<file path="config.mk">
export PLATFORM = ihp-sg13g2
export DESIGN_NAME = revelar_celdas
export DESIGN_NICKNAME = d
export VERILOG_FILES = /design/src/rtl/minas_pkg.sv /design/src/rtl/pila_celdas.sv /design/src/rtl/revelar_celdas.sv
export SDC_FILE = /design/constraint.sdc
export NUM_CORES = 1
export LEC_CHECK = 0
export BUFFER_PORTS_ARGS = -buffer_cell sg13g2_buf_2
export CAP_MARGIN = 20
export CELL_PAD_IN_SITES_DETAIL_PLACEMENT = 1
export CELL_PAD_IN_SITES_GLOBAL_PLACEMENT = 2
export CORE_MARGIN = 35
export CORE_UTILIZATION = 37
export CTS_CLUSTER_SIZE = 5
export DETAILED_ROUTE_END_ITERATION = 10
export GPL_ROUTABILITY_DRIVEN = 0
export PLACE_DENSITY = 0.76
export SLEW_MARGIN = 20
export SYNTH_ARGS = -nofsm -noshare
export SYNTH_HDL_FRONTEND = slang
export SYNTH_SLANG_ARGS = --single-unit
</file>
<file path="constraint.sdc">
create_clock -name clk_i -period 3.8 [get_ports clk_i]
set_clock_uncertainty 0.15 [all_clocks]
set_input_delay 0.76 -clock clk_i [delete_from_list [all_inputs] [get_ports clk_i]]
set_output_delay 0.76 -clock clk_i [all_outputs]
set_load 0.1 [all_outputs]
</file>
<file path="src/rtl/minas_pkg.sv">
// Shared types and constants for the minesweeper play engine: grid geometry,
// game/FSM state encodings, the neighbour walk order and cell indexing.
package minas_pkg;

   localparam int N      = 8;
   localparam int CONT_W = 3;
   localparam int CELDAS = N * N;
   localparam int FILA_W = $clog2(N);
   localparam int IDX_W  = 2 * FILA_W;

   typedef enum logic [1:0] {
      ESPERA  = 2'd0,
      JUGANDO = 2'd1,
      PERDIDO = 2'd2,
      GANADO  = 2'd3
   } estado_t;

   typedef enum logic [2:0] {
      IDLE   = 3'd0,
      CHECK  = 3'd1,
      POP    = 3'd2,
      VECINO = 3'd3,
      VERIF  = 3'd4,
      FIN    = 3'd5
   } fsm_t;

   // Neighbour offsets walked in the order NW, N, NE, W, E, SW, S, SE.
   localparam logic signed [1:0] DFILA [8] =
      '{-2'sd1, -2'sd1, -2'sd1, 2'sd0, 2'sd0, 2'sd1, 2'sd1, 2'sd1};
   localparam logic signed [1:0] DCOL  [8] =
      '{-2'sd1, 2'sd0, 2'sd1, -2'sd1, 2'sd1, -2'sd1, 2'sd0, 2'sd1};

   // Linear cell index: row-major, fila*N + col (N is a power of two).
   function automatic logic [IDX_W-1:0] idx(input logic [FILA_W-1:0] fila,
                                            input logic [FILA_W-1:0] col);
      return {fila, col};
   endfunction

endpackage

</file>
<file path="src/rtl/pila_celdas.sv">
// LIFO of cell indices used by the flood fill. The top of stack is read
// combinationally so a pop can hand the cell to the engine in the same cycle.
module pila_celdas
   import minas_pkg::*;
#(
   parameter int DEPTH = CELDAS,
   parameter int W     = IDX_W
) (
   input  logic         clk_i,
   input  logic         rst_i,
   input  logic         clr_i,
   input  logic         push_i,
   input  logic         pop_i,
   input  logic [W-1:0] din_i,
   output logic [W-1:0] dout_o,
   output logic         vacia_o
);

   localparam int AW = $clog2(DEPTH);

   logic [W-1:0] mem_q [DEPTH];
   logic [AW:0]  ptr_q, ptr_d;

   // Pointer update: clear wins, then push, then pop (never both at once).
   always_comb begin
      ptr_d = ptr_q;
      if (clr_i) begin
         ptr_d = '0;
      end else if (push_i) begin
         ptr_d = ptr_q + 1'b1;
      end else if (pop_i && (ptr_q != '0)) begin
         ptr_d = ptr_q - 1'b1;
      end
   end

   // Stack pointer register.
   always_ff @(posedge clk_i or posedge rst_i) begin
      if (rst_i) begin
         ptr_q <= '0;
      end else begin
         ptr_q <= ptr_d;
      end
   end

   // Storage; contents need no reset because the pointer defines validity.
   always_ff @(posedge clk_i) begin
      if (push_i && !clr_i) begin
         mem_q[ptr_q[AW-1:0]] <= din_i;
      end
   end

   assign dout_o  = mem_q[AW'(ptr_q - 1'b1)];
   assign vacia_o = (ptr_q == '0);

endmodule

</file>
<file path="src/rtl/revelar_celdas.sv">
// Minesweeper play engine: executes reveal / flag / new-game actions on the
// mine map, runs an iterative flood fill for zero-count cells through a LIFO,
// and tracks win/loss plus the reveal and flag masks for the display.
module revelar_celdas
   import minas_pkg::*;
#(
   parameter int N      = minas_pkg::N,
   parameter int CONT_W = minas_pkg::CONT_W
) (
   input  logic                     clk_i,
   input  logic                     rst_i,
   input  logic                     iniciar_i,
   input  logic                     btn_revelar_i,
   input  logic                     btn_bandera_i,
   input  logic [$clog2(N)-1:0]     cursor_fila_i,
   input  logic [$clog2(N)-1:0]     cursor_col_i,
   input  logic [N*N-1:0]           minas_i,
   input  logic [N*N*CONT_W-1:0]    conteos_i,
   output logic [N*N-1:0]           revelada_o,
   output logic [N*N-1:0]           bandera_o,
   output logic [1:0]               estado_o,
   output logic                     ocupado_o,
   output logic [$clog2(N*N):0]     celdas_reveladas_o
);

   localparam int C     = N * N;
   localparam int FW    = $clog2(N);
   localparam int IW    = 2 * FW;
   localparam int CNT_W = $clog2(C) + 1;

   fsm_t              fsm_q, fsm_d;
   estado_t           estado_q, estado_d;
   logic [C-1:0]      revelada_q, revelada_d;
   logic [C-1:0]      bandera_q, bandera_d;
   logic [CNT_W-1:0]  cuenta_q, cuenta_d;
   logic [IW-1:0]     cel_q, cel_d;
   logic [2:0]        k_q, k_d;

   logic              pila_push, pila_pop, pila_clr, pila_vacia;
   logic [IW-1:0]     pila_din, pila_dout;

   logic [C-1:0]      es_cero;
   logic [IW-1:0]     cursor_idx;
   logic [FW+1:0]     vec_fila, vec_col;
   logic              vec_en_rango;
   logic [IW-1:0]     vec_idx;

   // Per-cell "adjacency count is zero" flags.
   genvar gi;
   generate
      for (gi = 0; gi < C; gi++) begin : g_cero
         assign es_cero[gi] = (conteos_i[gi*CONT_W +: CONT_W] == '0);
      end
   endgenerate

   assign cursor_idx = idx(cursor_fila_i, cursor_col_i);

   // Current neighbour coordinates, two bits wider than a row so that a step
   // off either edge shows up in the top bits instead of wrapping.
   always_comb begin
      vec_fila = {2'b00, cel_q[IW-1:FW]} + {{FW{DFILA[k_q][1]}}, DFILA[k_q]};
      vec_col  = {2'b00, cel_q[FW-1:0]}  + {{FW{DCOL[k_q][1]}},  DCOL[k_q]};
      vec_en_rango = (vec_fila[FW+1:FW] == 2'b00) && (vec_col[FW+1:FW] == 2'b00);
      vec_idx  = {vec_fila[FW-1:0], vec_col[FW-1:0]};
   end

   pila_celdas #(
      .DEPTH (C),
      .W     (IW)
   ) u_pila (
      .clk_i   (clk_i),
      .rst_i   (rst_i),
      .clr_i   (pila_clr),
      .push_i  (pila_push),
      .pop_i   (pila_pop),
      .din_i   (pila_din),
      .dout_o  (pila_dout),
      .vacia_o (pila_vacia)
   );

   // Next-state and datapath updates; a new game overrides everything.
   always_comb begin
      fsm_d      = fsm_q;
      estado_d   = estado_q;
      revelada_d = revelada_q;
      bandera_d  = bandera_q;
      cuenta_d   = cuenta_q;
      cel_d      = cel_q;
      k_d        = k_q;
      pila_push  = 1'b0;
      pila_pop   = 1'b0;
      pila_clr   = 1'b0;
      pila_din   = cel_q;

      if (iniciar_i) begin
         fsm_d      = IDLE;
         estado_d   = JUGANDO;
         revelada_d = '0;
         bandera_d  = '0;
         cuenta_d   = '0;
         pila_clr   = 1'b1;
      end else begin
         case (fsm_q)
            IDLE: begin
               if (estado_q == JUGANDO) begin
                  if (btn_revelar_i) begin
                     cel_d = cursor_idx;
                     fsm_d = CHECK;
                  end else if (btn_bandera_i && !revelada_q[cursor_idx]) begin
                     bandera_d[cursor_idx] = ~bandera_q[cursor_idx];
                  end
               end
            end
            CHECK: begin
               if (bandera_q[cel_q] || revelada_q[cel_q]) begin
                  fsm_d = IDLE;
               end else if (minas_i[cel_q]) begin
                  revelada_d = revelada_q | minas_i;
                  estado_d   = PERDIDO;
                  fsm_d      = FIN;
               end else begin
                  revelada_d[cel_q] = 1'b1;
                  cuenta_d          = cuenta_q + 1'b1;
                  if (es_cero[cel_q]) begin
                     pila_push = 1'b1;
                     fsm_d     = POP;
                  end else begin
                     fsm_d     = VERIF;
                  end
               end
            end
            POP: begin
               if (pila_vacia) begin
                  fsm_d = VERIF;
               end else begin
                  pila_pop = 1'b1;
                  cel_d    = pila_dout;
                  k_d      = 3'd0;
                  fsm_d    = VECINO;
               end
            end
            VECINO: begin
               pila_din = vec_idx;
               if (vec_en_rango && !revelada_q[vec_idx] && !bandera_q[vec_idx]) begin
                  revelada_d[vec_idx] = 1'b1;
                  cuenta_d            = cuenta_q + 1'b1;
                  pila_push           = es_cero[vec_idx];
               end
               if (k_q == 3'd7) begin
                  fsm_d = POP;
               end else begin
                  k_d = k_q + 3'd1;
               end
            end
            VERIF: begin
               if (&(revelada_q | minas_i)) begin
                  estado_d = GANADO;
                  fsm_d    = FIN;
               end else begin
                  fsm_d    = IDLE;
               end
            end
            FIN: begin
               fsm_d = FIN;
            end
            default: begin
               fsm_d = IDLE;
            end
         endcase
      end
   end

   // State registers.
   always_ff @(posedge clk_i or posedge rst_i) begin
      if (rst_i) begin
         fsm_q      <= IDLE;
         estado_q   <= ESPERA;
         revelada_q <= '0;
         bandera_q  <= '0;
         cuenta_q   <= '0;
         cel_q      <= '0;
         k_q        <= '0;
      end else begin
         fsm_q      <= fsm_d;
         estado_q   <= estado_d;
         revelada_q <= revelada_d;
         bandera_q  <= bandera_d;
         cuenta_q   <= cuenta_d;
         cel_q      <= cel_d;
         k_q        <= k_d;
      end
   end

   // Busy whenever a reveal is being processed.
   always_comb begin
      ocupado_o = (fsm_q == CHECK) || (fsm_q == POP) ||
                  (fsm_q == VECINO) || (fsm_q == VERIF);
   end

   assign revelada_o         = revelada_q;
   assign bandera_o          = bandera_q;
   assign estado_o           = estado_q;
   assign celdas_reveladas_o = cuenta_q;

endmodule

</file>
==> flow_metrics.env <==
export IMPL_holdWs_ns=0.162
export IMPL_wire_per_inst_microns=48.1
export IMPL_vias_per_cell=7.11
export IMPL_finalCritPeriodShare=0.956
export IMPL_ir_drop_mv=10.8
export IMPL_synth_most_common_cell="mux2_1"
export IMPL_start_util=0.373
export IMPL_violations="fanout limit"
export IMPL_ys_ff_latch=540
export IMPL_yosys_top_cells_area="dfrbpq_1 41%, mux2_1 17%, o21ai_1 5.6%"
export IMPL_finalWorstSetupSlack_ns=0.166
export IMPL_synth_top_cell_by_area="dfrbpq_1"
export IMPL_clkSinkCount=540
export IMPL_grt_max_degree=17
export IMPL_nFillCells=11787
export IMPL_grt_pass1_vias=33876
export IMPL_clk_pin_slew_ns=0.03
export IMPL_ys_warn_count=1
export IMPL_dieWidth_microns=489
export IMPL_ys_flop_type="dfrbpq_1"
export IMPL_dieArea_sq_um=239000
export IMPL_powerDensity_nw_per_um2=322
export IMPL_syn_inst=3809
export IMPL_clk_latency_ns=0.38
export IMPL_cts_repair_resized=0
export IMPL_setup_violations=0
export IMPL_yosysTopAreaCellShare=0.408
export IMPL_yosysSeqAreaShare=0.408
export IMPL_clock_path_buffers=3
export IMPL_min_period_ns=3.63
export IMPL_maxCapViolCount=0
export IMPL_arrival_ns=3.73
export IMPL_tritoncts="done"
export IMPL_cp_required_ns=3.90
export IMPL_area_growth_pct=16.2
export IMPL_clock_root_buffer="buf_16"
export IMPL_rows=110
export IMPL_drive_gt1_frac=0.135
export IMPL_finalPower_w=0.0243
export IMPL_nWellTaps=0
export IMPL_status="finished with violations"
export IMPL_end_kind="flop"
export IMPL_crit_path_max_fanout=8
export IMPL_ant_nets=0
export IMPL_hp_class="reg -> reg"
export IMPL_io_buffers=404
export IMPL_placed_cells_incl_taps=4547
export IMPL_coreArea_sq_um=174000
export IMPL_fin_tns_setup_ns=0
export IMPL_grt_overflow=0
export IMPL_startpoint_type="flop"
export IMPL_vias=33308
export IMPL_instances_no_fill=4682
export IMPL_antennaDiodeCount=0
export IMPL_worst_pin_slew_ns=0.896
export IMPL_ios=405
export IMPL_grt_antenna_before_repair=0
export IMPL_grt_first_pass_wirelength_microns=310000
export IMPL_hold_viol_final=0
export IMPL_drv_fanout=1
export IMPL_grt_usage=0.118
export IMPL_htree_levels=4
export IMPL_drcViolationCount=0
export IMPL_nets=4947
export IMPL_drt_iter0_markers=2448
export IMPL_netlist_top_cells_count="614 x mux2_1, 540 x dfrbpq_1, 402 x o21ai_1, 326 x buf_1, 268 x a21oi_1"
export IMPL_relSlewSlack=0.642
export IMPL_p_leak_nw=6220
export IMPL_place_hpwl_microns=181000
export IMPL_critPathKind="reg -> reg"
export IMPL_wl_microns=225000
export IMPL_dieHeight_microns=489
export IMPL_rsz0062_at_grt="false"
export IMPL_dr_pass1_iters=5
export IMPL_slew_viol_final=0
export IMPL_place_ws_ns=0.166
export IMPL_max_freq_mhz=275
export IMPL_syn_area_sq_um=64900
export IMPL_synth_cell_types=43
export IMPL_cts_inserted_buffers=125
export IMPL_syn_area_per_cell_sq_um=17.0
-- critical path: stages, from the launching register on --
cell,delay [ns]
dfrbpq_1,0.25
buf_1,0.20
nand2b_1,0.12
mux2_2,0.13
buf_1,0.16
a221oi_1,0.15
buf_1,0.25
buf_1,0.16
a22oi_1,0.10
and4_1,0.18
a22oi_1,0.12
o21ai_1,0.22
and4_1,0.27
a21oi_2,0.11
buf_4,0.13
buf_1,0.12
nor4_2,0.42
mux2_1,0.27
-- flip-flops by register name, summed over array words and instances (netlist names) --
name / flops
celdas_reveladas_o: 7
u_pila.mem_q: 384
u_pila.ptr_q: 7
bandera_o: 64
k_q: 3
estado_o: 2
revelada_o: 64
cel_q: 6
fsm_q: 3
-- cell families (layout without fill, tap and decap cells) --
kind of cell | Yosys count | after routing | synth area share
AO/OA/AOI/OAI | 1014 | 1014 | 0.157
buffers and inverters | 616 | 1106 | 0.0939
multiplexers | 668 | 668 | 0.203
XOR/XNOR | 15 | 15 | 0.00336
other | 1 | 384 | 0.000112
flip-flops | 540 | 540 | 0.408
AND/OR/NAND/NOR | 955 | 955 | 0.135
-- per-stage QoR --
step	util	instance area, sq um
3_3_place_gp	0.399	69500
4_1_cts	0.433	75400
3_5_place_dp	0.399	69500
5_1_grt	0.433	75400
6_report	0.433	75400
2_1_floorplan	-	67700
-- cells in the final DEF (no fill, tap or decap), types with 78 or more instances in the layout --
cell type  count
mux2_1       614
dfrbpq_1     540
buf_1        468
buf_2        442
o21ai_1      402
tiehi        384
a21oi_1      268
a22oi_1      221
nor2_1       202
nand2_1      150
buf_16       129
nor2b_1      116
nor3_1        99
nand3_1       79
a221oi_1      78
-- worst paths after layout --
check | slack (ns) | from | endpoint | cells past startpoint
worst max-delay path | 0.17 | k_q[2]$_DFFE_PP0P_ | u_pila.mem_q[29][2]$_DFFE_PP_ | 17
worst min-delay path | 0.16 | u_pila.mem_q[60][1]$_DFFE_PP_ | u_pila.mem_q[60][1]$_DFFE_PP_ | 1
worst max register to register | 0.17 | k_q[2]$_DFFE_PP0P_ | u_pila.mem_q[29][2]$_DFFE_PP_ | 17
worst min register to register | 0.16 | u_pila.mem_q[60][1]$_DFFE_PP_ | u_pila.mem_q[60][1]$_DFFE_PP_ | 1
max in group asynchronous | 1.98 | rst_i | estado_o[1]$_DFFE_PP0P_ | 5
min in group asynchronous | 0.70 | rst_i | revelada_o[44]$_DFFE_PP0P_ | 2
-- final cells by class --
| cell class | count | area, sq um | share of cell area |
|---|---|---|---|
| multi-input combinational | 2652 | 32300 | 0.429 |
| clock buffer | 129 | 5850 | 0.0776 |
| timing repair buffer | 925 | 7700 | 0.102 |
| sequential | 540 | 26500 | 0.351 |
| tie | 384 | 2790 | 0.0370 |
| inverter | 52 | 294 | 0.00390 |
-- power breakdown --
part	switching (W)	internal, W
Combinational	0.00564	0.00290
Clock	0.00212	0.00491
Sequential	0.000546	0.00818
-- per-layer routing --
metal | vias up | global-route usage | wire (microns)
Metal3 | 1345 | 0.194 | 103000
Metal1 | 15546 | - | -
Metal2 | 16349 | 0.278 | 109000
Metal5 | - | 0.000935 | 771
Metal4 | 68 | 0.00617 | 12800
-- timing repair --
item / CTS / global route
setup buffers: 0 / 6
setup endpoints to repair: 0 / 16
hold buffers: 0 / 0
Power figures use the tool's default switching activity.
